`config.mk`:
```
export PLATFORM = asap7
export DESIGN_NAME = button_debounce_4ch
export DESIGN_NICKNAME = d
export VERILOG_FILES = /design/src/rtl/button_debounce_4ch.sv
export SDC_FILE = /design/constraint.sdc
export NUM_CORES = 1
export LEC_CHECK = 0
export ABC_AREA = 0
export CAP_MARGIN = 5
export CORE_UTILIZATION = 65
export CORNER = BC
export DETAILED_ROUTE_END_ITERATION = 10
export DONT_BUFFER_PORTS = 1
export MAX_ROUTING_LAYER = M5
export PLACE_DENSITY = 0.84
export SETUP_SLACK_MARGIN = 2.0
export SLEW_MARGIN = 10
export SYNTH_ARGS = -nofsm -noshare
export SYNTH_HDL_FRONTEND = slang
export SYNTH_SLANG_ARGS = --single-unit
```
`constraint.sdc`:
```
# times in ps, capacitances in fF
create_clock -name clk -period 540 [get_ports clk]
set_clock_uncertainty 10 [all_clocks]
set_input_delay 108 -clock clk [delete_from_list [all_inputs] [get_ports clk]]
set_output_delay 108 -clock clk [all_outputs]
set_load 5 [all_outputs]
```
`src/rtl/button_debounce_4ch.sv`:
```
// button_debounce_4ch: four-channel synchronizer, debouncer and press/release pulse generator
module button_debounce_4ch #(
  parameter int DEBOUNCE_CYCLES = 2_000_000,
  parameter int CNT_W = $clog2(DEBOUNCE_CYCLES)
) (
  input  logic       clk,
  input  logic       reset,
  input  logic [3:0] btn_raw,
  output logic [3:0] btn_level,
  output logic [3:0] btn_press,
  output logic [3:0] btn_release,
  output logic       any_level
);
  localparam logic [CNT_W-1:0] LAST = CNT_W'(DEBOUNCE_CYCLES - 1);
  logic [3:0] s1, s2, hit, stable_n;
  logic [CNT_W-1:0] cnt [4];
  logic [CNT_W-1:0] cnt_n [4];
  always_comb begin
    hit = '0;
    for (int i = 0; i < 4; i++) begin
      hit[i] = (s2[i] != btn_level[i]) && (cnt[i] == LAST);
      cnt_n[i] = (s2[i] == btn_level[i] || hit[i]) ? '0 : cnt[i] + CNT_W'(1);
    end
    stable_n = btn_level ^ hit;
  end
  always_ff @(posedge clk) begin
    if (!reset) begin
      s1 <= '0;
      s2 <= '0;
      cnt <= '{default: '0};
      btn_level <= '0;
      btn_press <= '0;
      btn_release <= '0;
      any_level <= 1'b0;
    end else begin
      s1 <= btn_raw;
      s2 <= s1;
      cnt <= cnt_n;
      btn_level <= stable_n;
      btn_press <= hit & s2;
      btn_release <= hit & ~s2;
      any_level <= |stable_n;
    end
  end
endmodule

```
==> metrics.md, run 1 <==
| Metric | Value |
|---|---|
| Clock edge transition at the registers on the reported setup and hold paths | `36 ps` |
| PwrDens | `7060 mW/mm²` |
| Worst Max-Slew Pin Slew | `110 ps` |
| Slew headroom | `65.8%` |
| Routed WL | `830 µm` |
| Vias per cell | `6.72` |
| Synth cell types | `24` |
| Clk buf depth | `2` |
| Crit path largest cell delay | `53 ps` |
| Worst setup EP type | `register` |
| Yosys reg bits | `105` |
| Initial Util | `66.3%` |
| # resized after CTS | `0` |
| Period utilization | `51.9%` |
| H-tree Lvls | `3` |
| Fmax | `3570 MHz` |
| Post-synth top flop | `DFFHQNx1` |
| Share of cells above drive strength 1 | `21.4%` |
| Largest net degree at the start of global routing | `24` |
| Post-Syn Area | `63.3 µm²` |
| Ant diodes | `0` |
| Count leader, synth | `DFFHQNx1` |
| Outcome | `finished, final reports clean` |
| Die area | `141 µm²` |
| Reg2Reg Depth | `6` |
| Num CTS Buffers | `9` |
| Max FO, Critical Path | `7` |
| Ports | `19` |
| WHS | `29.6 ps` |
| Max IR drop VDD | `0.00243 V` |
| Setup TNS Final | `0 ps` |
| Number of global-route vias before repair | `3425` |
| Area growth, synth to finish | `4.70%` |
| Core area | `95.5 µm²` |
| FF+latch area | `30.6 µm²` |
| Synthesized Nets | `465` |
| Critical path arrival | `312 ps` |
| Clock root cell | `BUFx2` |
| Die W | `11.9 µm` |
| Most frequent cells after synthesis | `105 x DFFHQNx1, 68 x AND3x1, 57 x NAND2x1, 33 x AND2x2, 31 x INVx1` |
| Post-DP Area | `64.5 µm²` |
| CTS Hold Buffers Added | `0` |
| Clock sinks | `105` |
| Vias after detailed routing | `3595` |
| R2R Path Start | `cnt[42]` |
| Top cells by area, synth | `DFFHQNx1 48%, AND3x1 9.4%, NAND2x1 7.9%` |
| Final Hold Viols | `0` |
| WS Path Type | `reg2reg` |
| Remaining global-route overflow | `0` |
| Routed Antenna Nets | `0` |
| Startpoint types | `register` |
| Post-route cell area | `66.3 µm²` |
| CTS tree | `done` |
| RSZ-0062 raised after global routing | `no` |
| Gpl congestion | `0.567` |
| CP max-delay cell | `DFFHQNx1` |
| Register area share after synthesis | `48.4%` |
| Pre-Repair DR Iteration Count | `3` |
| Cell Rows | `36` |
| Multi-input gate area | `30.4 µm²` |
| Ys async rst share | `0%` |
| Latest clock arrival within the worst-skew pair | `51 ps` |
| Worst setup path endpoint | `cnt[62]` |
| Fillers | `469` |
| Final setup violation count | `0` |
| Leakage power | `39.6 nW` |
| Post-Syn Instances | `459` |
| Final Max Tran Viols | `0` |
| Avg WL per Cell | `1.55 µm` |
| Reg2reg end | `cnt[62]` |
| Die height | `11.9 µm` |
| Worst Path Required | `572 ps` |
| Total GRT Usage | `10.2%` |
| Critical Path Source | `cnt[42]` |
| Initial drt markers | `102` |
| Reg-to-reg setup timing slack | `260 ps` |
| Yosys top cell by area | `DFFHQNx1` |
| Post-CTS Setup Bufs | `0` |
| # port buffers | `0` |
| Yosys warning total | `1` |
| Tmin final | `280 ps` |
| Avg Synthesized Cell Area | `0.138 µm²` |
| DP Wirelength | `591 µm` |
| Nets | `464` |
| DRC Markers | `0` |
| Global-route wire length before repair | `1440 µm` |
| Yosys top cell area share | `48.4%` |
| Max Cap Violations | `0` |
| Hold Crit Class | `reg2reg` |
| Cells along the critical path | `OR5x1, OR5x1, OR4x1, OR4x1, XOR2x2, AND2x4` |
==> power by group <==
part	switching, mW	total, mW	internal, mW
sequential	0.00115	0.294	0.293
combinational	0.00305	0.00568	0.00261
clock	0.0964	0.168	0.0720
==> cell usage in the layout (no fill, tap or decap) <==
| master | n |
|---|---|
| INVx1 | 31 |
| OR3x1 | 29 |
| INVx3 | 1 |
| AO21x1 | 2 |
| INVx6 | 1 |
| AOI21x1 | 2 |
| BUFx12 | 1 |
| NOR3x1 | 4 |
| BUFx24 | 1 |
| AND5x1 | 5 |
| OR5x1 | 10 |
| AND2x2 | 33 |
| BUFx2 | 11 |
| AND3x1 | 68 |
| DFFHQNx1 | 105 |
| XNOR2x1 | 2 |
| NOR2x1 | 13 |
| AND4x1 | 11 |
| OA21x2 | 2 |
| AND2x4 | 2 |
| OR4x1 | 13 |
| OR2x2 | 26 |
| NAND2x1 | 57 |
| XNOR2x2 | 5 |
| OR4x2 | 1 |
| BUFx4f | 1 |
| XOR2x2 | 14 |
| OAI21x1 | 12 |
==> flip-flops by register name, indices dropped and copies added, names as in the netlist <==
name         count
s2               4
btn_level        4
any_level        1
btn_release      4
cnt             84
s1               4
btn_press        4
==> critical path, delay by kind of cell (launching register included) <==
kind / cells / cell delay [ps]
flip-flops: 1 / 53
XOR/XNOR: 1 / 27
AND/OR/NAND/NOR: 5 / 181
==> metrics by stage <==
stage / power (mW) / setup slack, ps / utilization, % / std cells
after global placement: 0.311 / 266 / 67.5 / 519
after CTS: 0.471 / 260 / 69.4 / 535
after global routing: 0.480 / 251 / 69.4 / 535
after detailed placement: 0.311 / 262 / 67.5 / 519
after floorplan: 0.312 / 270 / - / 459
final: 0.468 / 260 / 69.4 / 535
==> final cells by class <==
cell class,count,share of cell area [%]
clock buffer,14,2.40
clock inverter,2,0.286
inverter,31,2.05
multi-input combinational,311,45.9
sequential,105,46.2
tap,72,3.17
==> routing by layer <==
metal	wire, µm	vias to the layer above	GRT usage, %
M5	24	0	3.22
M2	358	1915	18.0
M3	399	116	14.9
M1	-	1547	-
M4	47	17	2.12
M7	0	-	-
M6	0	0	-
==> worst min-delay path by stage <==
stage | from | to | slack [ps] | depth (start not counted)
final | s1[0] | s2[0] | 30 | 2
after global routing | s1[0] | s2[0] | 29 | 2
after CTS | s1[0] | s2[0] | 30 | 2
after detailed placement | s1[3] | s2[3] | 32 | 2
after global placement | s1[0] | s2[0] | 32 | 2
after floorplan | s2[3] | btn_release[3] | 30 | 1
==> kinds of logic (layout without fill, tap and decap cells) <==
| logic type | after synthesis | count (layout) | share of synthesized area, % |
|---|---|---|---|
| AND/OR/NAND/NOR | 272 | 272 | 39.5 |
| flip-flops | 105 | 105 | 48.4 |
| buffers and inverters | 43 | 47 | 3.57 |
| XOR/XNOR | 21 | 21 | 5.37 |
| AO/OA/AOI/OAI | 18 | 18 | 3.18 |
(Power assumes the default switching activity.)
==> run 2: changes to the inputs <==
--- a/config.mk
+++ b/config.mk
@@ -7,12 +7,12 @@
 export LEC_CHECK = 0
 export ABC_AREA = 0
 export CAP_MARGIN = 5
-export CORE_UTILIZATION = 65
+export CORE_UTILIZATION = 56
 export CORNER = BC
 export DETAILED_ROUTE_END_ITERATION = 10
 export DONT_BUFFER_PORTS = 1
 export MAX_ROUTING_LAYER = M5
-export PLACE_DENSITY = 0.84
+export PLACE_DENSITY = 0.77
 export SETUP_SLACK_MARGIN = 2.0
 export SLEW_MARGIN = 10
 export SYNTH_ARGS = -nofsm -noshare
==> constraint.sdc (replaced) <==
# times in ps, capacitances in fF
create_clock -name clk -period 245 [get_ports clk]
set_clock_uncertainty 10 [all_clocks]
set_input_delay 49 -clock clk [delete_from_list [all_inputs] [get_ports clk]]
set_output_delay 49 -clock clk [all_outputs]
set_load 5 [all_outputs]
==> run 2 against run 1 <==
Effect of this change: global-route usage down 0.86 points; routed wire length is 7.1% higher; setup slack worse by 250 ps.
==> metrics.md, run 2 (synthesis results as in run 1) <==
| Metric | Value |
|---|---|
| Vias per cell | `6.44 (-4.1%)` |
| Logic pwr share | `2.1% (+0.9 points)` |
| Largest net degree at the start of global routing | `22 (-8.3%)` |
| Reg with most FFs | `cnt` |
| Hold Crit Class | `in2reg` |
| Post-route cell area | `70.4 µm² (+6.2%)` |
| M3 wire len | `447 µm (+12%)` |
| Avg WL per Cell | `1.50 µm (-3.2%)` |
| Max FO, Critical Path | `4 (-3)` |
| Tmin final | `237 ps (-42.8 ps)` |
| Worst Setup Slack post-DPL | `9.97 ps (-252 ps)` |
| Reg2Reg Depth | `7 (+1)` |
| Routed WL | `889 µm (+7.1%)` |
| Share of cells above drive strength 1 | `29.4% (+8.0 points)` |
| Max reg flops | `84 (unchanged)` |
| Remaining global-route overflow | `0 (unchanged)` |
| M4 wire len | `37 µm (-21%)` |
| CP max-delay cell | `DFFHQNx1` |
| Core area | `111 µm² (+17%)` |
| Die area | `160 µm² (+13%)` |
| Crit path largest cell delay | `47 ps (-6 ps)` |
| Commonest non-fill, non-tap cell in the layout | `DFFHQNx1` |
| Setup ws final | `7.76 ps (-252 ps)` |
| Latest clock arrival within the worst-skew pair | `51 ps (about the same)` |
| Post-Layout Cell Count | `592 (+11%)` |
| Nets | `515 (+11%)` |
| Worst Path Required | `276 ps (-296 ps)` |
| Worst Max-Slew Pin Slew | `54.1 ps (-55.5 ps)` |
| Initial drt markers | `121 (+19%)` |
| Num CTS Buffers | `9 (unchanged)` |
| Final Hold Viols | `0 (unchanged)` |
| Fmax | `4220 MHz (+18%)` |
| Fillers | `557 (+19%)` |
| Net Switching | `0.226 mW (+120%)` |
| Max IR drop VDD | `0.00620 V (+160%)` |
| Clock edge transition at the registers on the reported setup and hold paths | `36 ps (about the same)` |
| Outcome | `finished, final reports clean` |
| H-tree Lvls | `3 (unchanged)` |
| R2R Path Start | `cnt[45]` |
| DRC Markers | `0 (unchanged)` |
| Period utilization | `96.8% (+45 points)` |
| Clk buf depth | `2 (unchanged)` |
| Reg-to-reg setup timing slack | `8 ps (-252 ps)` |
| Max Cap Violations | `0 (unchanged)` |
| Post-CTS Setup Bufs | `0 (unchanged)` |
| Worst setup EP type | `register` |
| Worst Hold Depth | `3 (+1)` |
| Die height | `12.6 µm (+6.4%)` |
| Post-DP Area | `68.3 µm² (+5.9%)` |
| Most frequent cells in the layout | `105 x DFFHQNx1, 68 x AND3x1, 57 x NAND2x1, 41 x BUFx3, 33 x AND2x2` |
| Clk pwr share | `32.4% (-3.6 points)` |
| Pre-Repair DR Iteration Count | `4 (+1)` |
| Hold wc startpoint | `btn_raw[1]` |
| WS Path Type | `reg2reg` |
| Sw Ratio | `22.9% (+1.4 points)` |
| Crit path top cell by count | `OR5x1` |
| Vias after detailed routing | `3814 (+6.1%)` |
| Ports | `19 (unchanged)` |
| # port buffers | `0 (unchanged)` |
| Worst Path Buf+Inv | `1 (+1)` |
| Global-route wire length before repair | `1540 µm (+6.7%)` |
| Reg2reg end | `cnt[61]` |
| Clock root cell | `BUFx2` |
| WHS Endpoint | `s1[1]` |
| Slew headroom | `83.1% (+17 points)` |
| Routed length on M2 | `380 µm (+6.1%)` |
| Total power | `0.988 mW (+110%)` |
| RSZ-0062 raised after global routing | `no` |
| Cells along the critical path | `OR5x1, OR5x1, OR4x1, BUFx3, OR3x1, NAND2x1, AND3x1` |
| Leakage power | `45.8 nW (+16%)` |
| Final Max Tran Viols | `0 (unchanged)` |
| Cell Rows | `39 (+8.3%)` |
| Number of global-route vias before repair | `3670 (+7.2%)` |
| Die W | `12.6 µm (+6.4%)` |
| Initial Util | `56.8% (-9.5 points)` |
| Dpl cells | `566 (+9.1%)` |
| DP Wirelength | `639 µm (+8.1%)` |
| Clock sinks | `105 (unchanged)` |
| Startpoint types | `register` |
| Total GRT Usage | `9.30% (-0.86 points)` |
| Cell family with most CP delay | `simple AND/OR/NAND/NOR gates` |
| Critical path arrival | `269 ps (-44 ps)` |
| Routed Antenna Nets | `0 (unchanged)` |
| CTS tree | `done` |
| Final setup violation count | `0 (unchanged)` |
| Sequential share of power | `65.4% (+2.6 points)` |
| PwrDens | `14000 mW/mm² (+99%)` |
| Gpl congestion | `0.520 (-8.3%)` |
| Internal Power | `0.762 mW (+110%)` |
| Ant diodes | `0 (unchanged)` |
| Area growth, synth to finish | `11.2%` |
## run 2: per-layer routing
| metal | vias up | part of all wire (%) | track usage (%) |
|---|---|---|---|
| M3 | 108 | 50 | 14.6 |
| M4 | 21 | 4.2 | 1.83 |
| M1 | 1649 | - | - |
| M6 | 0 | 0 | - |
| M2 | 2036 | 43 | 15.9 |
| M5 | 0 | 2.6 | 2.50 |
| M7 | - | 0 | - |
## run 2: what timing repair did
item	4_1_cts	5_1_grt
hold buffers	10	0
resized for setup	0	0
endpoints found under the hold margin	20	0
## run 2: power by group through the flow
stage,Clock [mW],Sequential [mW],Combinational (mW)
finish,0.321,0.647,0.0210
global route,0.340,0.647,0.0222
CTS,0.325,0.647,0.0212
detailed placement,0,0.672,0.0154
global placement,0,0.672,0.0153
floorplan,0,0.672,0.0145
## run 2: stage by stage
| stage | utilization, % | hold slack, ps | setup TNS (ps) |
|---|---|---|---|
| final | 63.2 | 8.37 | 0 |
| after global routing | 63.2 | 4.12 | 0 |
| after detailed placement | 61.3 | 31.4 | 0 |
| after global placement | 61.3 | 30.6 | 0 |
| after CTS | 63.2 | 6.17 | 0 |
| after floorplan | - | 29.8 | -56.1 |
## run 2: how the worst max path moves through the flow
stage | end | depth (start not counted) | slack, ps | start
CTS | cnt[61] | 7 | 8 | cnt[45]
global route | cnt[61] | 7 | 2 | cnt[45]
finish | cnt[61] | 7 | 8 | cnt[45]
floorplan | cnt[62] | 7 | -21 | cnt[42]
global placement | cnt[61] | 7 | 14 | cnt[45]
detailed placement | cnt[61] | 7 | 10 | cnt[45]
## run 2: cell type report
cell class	instances	area, µm²	area share (%)
Sequential cell	105	30.6	43.5
Multi-Input combinational cell	311	30.4	43.2
Timing Repair Buffer	51	4.32	6.13
Tap cell	78	2.27	3.23
Inverter	31	1.36	1.93
Clock buffer	12	1.12	1.59
Clock inverter	4	0.292	0.414
## run 2: tightest hold or removal path, cell delays in order
cell and delay [ps]:
BUFx2 10, AND2x2 12, BUFx2 12
==> run 3: changes to the inputs <==
--- a/config.mk
+++ b/config.mk
@@ -7,12 +7,13 @@
 export LEC_CHECK = 0
 export ABC_AREA = 0
 export CAP_MARGIN = 5
-export CORE_UTILIZATION = 56
+export CORE_MARGIN = 1
+export CORE_UTILIZATION = 30
 export CORNER = BC
 export DETAILED_ROUTE_END_ITERATION = 10
 export DONT_BUFFER_PORTS = 1
+export HOLD_SLACK_MARGIN = 6.0
 export MAX_ROUTING_LAYER = M5
-export PLACE_DENSITY = 0.77
 export SETUP_SLACK_MARGIN = 2.0
 export SLEW_MARGIN = 10
 export SYNTH_ARGS = -nofsm -noshare
==> run 3 against run 2 <==
Effect of this change: sequential share of layout area down 0.89 points; setup slack better by 5.8 ps; utilization down 28 points; via count up 2.6%; routed wire length up 8.9%; flip-flop and latch count unchanged; critical endpoint is now cnt[20].
==> metrics.md, run 3 (synthesis results as in run 1) <==
| Metric | Value |
|---|---|
| Outcome | `finished, final reports clean` |
| Max Cap Violations | `0 (unchanged)` |
| # port buffers | `0 (unchanged)` |
| Startpoint types | `register` |
| RSZ-0062 raised after global routing | `no` |
| Multi-input gate area | `30.4 µm² (unchanged)` |
| Final setup violation count | `0 (unchanged)` |
| Core area | `207 µm² (+86%)` |
| WHS Endpoint | `s1[1]` |
| PwrDens | `14300 mW/mm² (+1.8%)` |
| Vias after detailed routing | `3913 (+2.6%)` |
| Hold Crit Class | `in2reg` |
| Total GRT Usage | `5.93% (-3.4 points)` |
| Gpl congestion | `0.580 (+11%)` |
| Post-CTS Setup Bufs | `0 (unchanged)` |
| Avg WL per Cell | `1.55 µm (+3.5%)` |
| Period utilization | `94.5% (-2.4 points)` |
| Largest net degree at the start of global routing | `22 (unchanged)` |
| Crit path top cell by count | `OR5x1` |
| Final Hold Viols | `0 (unchanged)` |
| Max FO, Critical Path | `6 (+2)` |
| DR top layer | `M5` |
| Initial Util | `30.6% (-26 points)` |
| Most frequent cells in the layout | `105 x DFFHQNx1, 68 x AND3x1, 57 x NAND2x1, 44 x BUFx3, 33 x AND2x2` |
| Slew headroom | `81.5% (-1.6 points)` |
| Routed length on M2 | `414 µm (+8.9%)` |
| M4 wire len | `48 µm (+30%)` |
| CTS tree | `done` |
| Area growth, synth to finish | `13.6%` |
| Cells along the critical path | `OR5x1, OR4x1, OR4x2, OR5x1, XNOR2x1, AND2x4` |
| FF+latch area | `30.6 µm² (unchanged)` |
| Number of global-route vias before repair | `3811 (+3.8%)` |
| Hold wc startpoint | `btn_raw[1]` |
| Share of cells above drive strength 1 | `29.8% (+0.41 points)` |
| Remaining global-route overflow | `0 (unchanged)` |
| Global-route wire length before repair | `1620 µm (+5.3%)` |
| Initial drt markers | `50 (-59%)` |
| Latest clock arrival within the worst-skew pair | `50 ps (about the same)` |
| WS Path Type | `reg2reg` |
| Post-Layout Cell Count | `623 (+5.2%)` |
| Pre-Repair DR Iteration Count | `3 (-1)` |
| Commonest non-fill, non-tap cell in the layout | `DFFHQNx1` |
| Vias per cell | `6.28 (-2.5%)` |
| DRC Markers | `0 (unchanged)` |
| Reg-to-reg setup timing slack | `14 ps (+6 ps)` |
| Routed Antenna Nets | `0 (unchanged)` |
| Final Max Tran Viols | `0 (unchanged)` |
| H-tree Lvls | `3 (unchanged)` |
| Die height | `16.5 µm (+31%)` |
| CP max-delay cell | `DFFHQNx1` |
| Cell Rows | `53 (+36%)` |
| Post-DP Area | `69.5 µm² (+1.8%)` |
| Die W | `16.5 µm (+31%)` |
| Clock edge transition at the registers on the reported setup and hold paths | `23 ps (-13 ps)` |
| Ports | `19 (unchanged)` |
| Die area | `273 µm² (+71%)` |
| Tmin final | `231 ps (-5.84 ps)` |
| Leakage power | `46.7 nW (+2.1%)` |
| Ant diodes | `0 (unchanged)` |
| Fmax | `4320 MHz (+2.5%)` |
| Nets | `519 (+0.78%)` |
| Reg with most FFs | `cnt` |
| Clk buf depth | `2 (unchanged)` |
| Clock sinks | `105 (unchanged)` |
| Worst Path Required | `278 ps (about the same)` |
| Worst setup EP type | `register` |
| Reg2Reg Depth | `6 (-1)` |
| Fillers | `941 (+69%)` |
| M3 wire len | `484 µm (+8.3%)` |
| Dpl cells | `598 (+5.7%)` |
| Crit path largest cell delay | `45 ps (-3 ps)` |
| Routed WL | `968 µm (+8.9%)` |
| Post-route cell area | `71.9 µm² (+2.1%)` |
| WHS | `10.9 ps (+2.57 ps)` |
| Worst Max-Slew Pin Slew | `59.2 ps (+5.07 ps)` |
| DP Wirelength | `697 µm (+9.1%)` |
| Max IR drop VDD | `0.00333 V (-46%)` |
| Num CTS Buffers | `9 (unchanged)` |
| Reg2reg end | `cnt[20]` |
| R2R Path Start | `cnt[3]` |
| Clock root cell | `BUFx4` |
| Worst Hold Depth | `3 (unchanged)` |
| Max reg flops | `84 (unchanged)` |
| Critical path arrival | `264 ps (-5 ps)` |
==> run 3: cell types whose count changed in the layout (fill, tap and decap cells not counted) <==
cell,delta
BUFx2,-9
INVx5,+2
BUFx4,+9
BUFx3,+3
INVx3,-3
BUFx6f,+1
==> run 3: what timing repair did <==
action                                 4_1_cts  5_1_grt
endpoints found under the hold margin       21        0
resized for setup                            0        0
hold buffers                                10        0
==> run 3: where the power goes <==
part	leakage, nW	switching [mW]	internal [mW]
sequential	17.3	0.00174	0.643
clock	1.30	0.216	0.144
combinational	28.1	0.0109	0.0104
==> run 3: stage by stage <==
stage / worst slack (ps) / TNS [ps] / total power [mW] / util (%)
CTS: 13.9 / 0 / 1.04 / 34.7
finish: 13.6 / 0 / 1.03 / 34.7
global route: 7.57 / 0 / 1.06 / 34.7
detailed placement: 11.5 / 0 / 0.688 / 33.6
floorplan: -20.6 / -56.1 / 0.687 / -
global placement: 13.1 / 0 / 0.687 / 33.6
==> run 3: how the worst max path moves through the flow <==
stage	slack, ps	startpoint	end	cells past startpoint
after floorplan	-21	cnt[42]	cnt[62]	7
after global placement	13	cnt[46]	cnt[61]	7
after detailed placement	11	cnt[46]	cnt[61]	7
after CTS	14	cnt[46]	cnt[61]	7
after global routing	8	cnt[46]	cnt[61]	7
final	14	cnt[3]	cnt[20]	6
==> run 3: per-layer routing <==
layer	up-vias	GRT usage, %
M7	-	-
M6	0	-
M5	0	1.19
M4	21	1.74
M3	99	9.26
M2	2138	10.0
M1	1655	-
==> run 3: critical path, delay by kind of cell (launching register included) <==
family / cells / cell delay, ps
and+or+nand+nor: 5 / 156
DFF: 1 / 45
xor gates and xnor gates: 1 / 12
==> run 3: cell type report <==
class,count,share of cell area [%]
multi-input combinational,311,42.3
clock buffer,12,1.93
tap,106,4.30
clock inverter,3,0.385
inverter,31,1.89
timing repair buffer,55,6.57
sequential,105,42.6
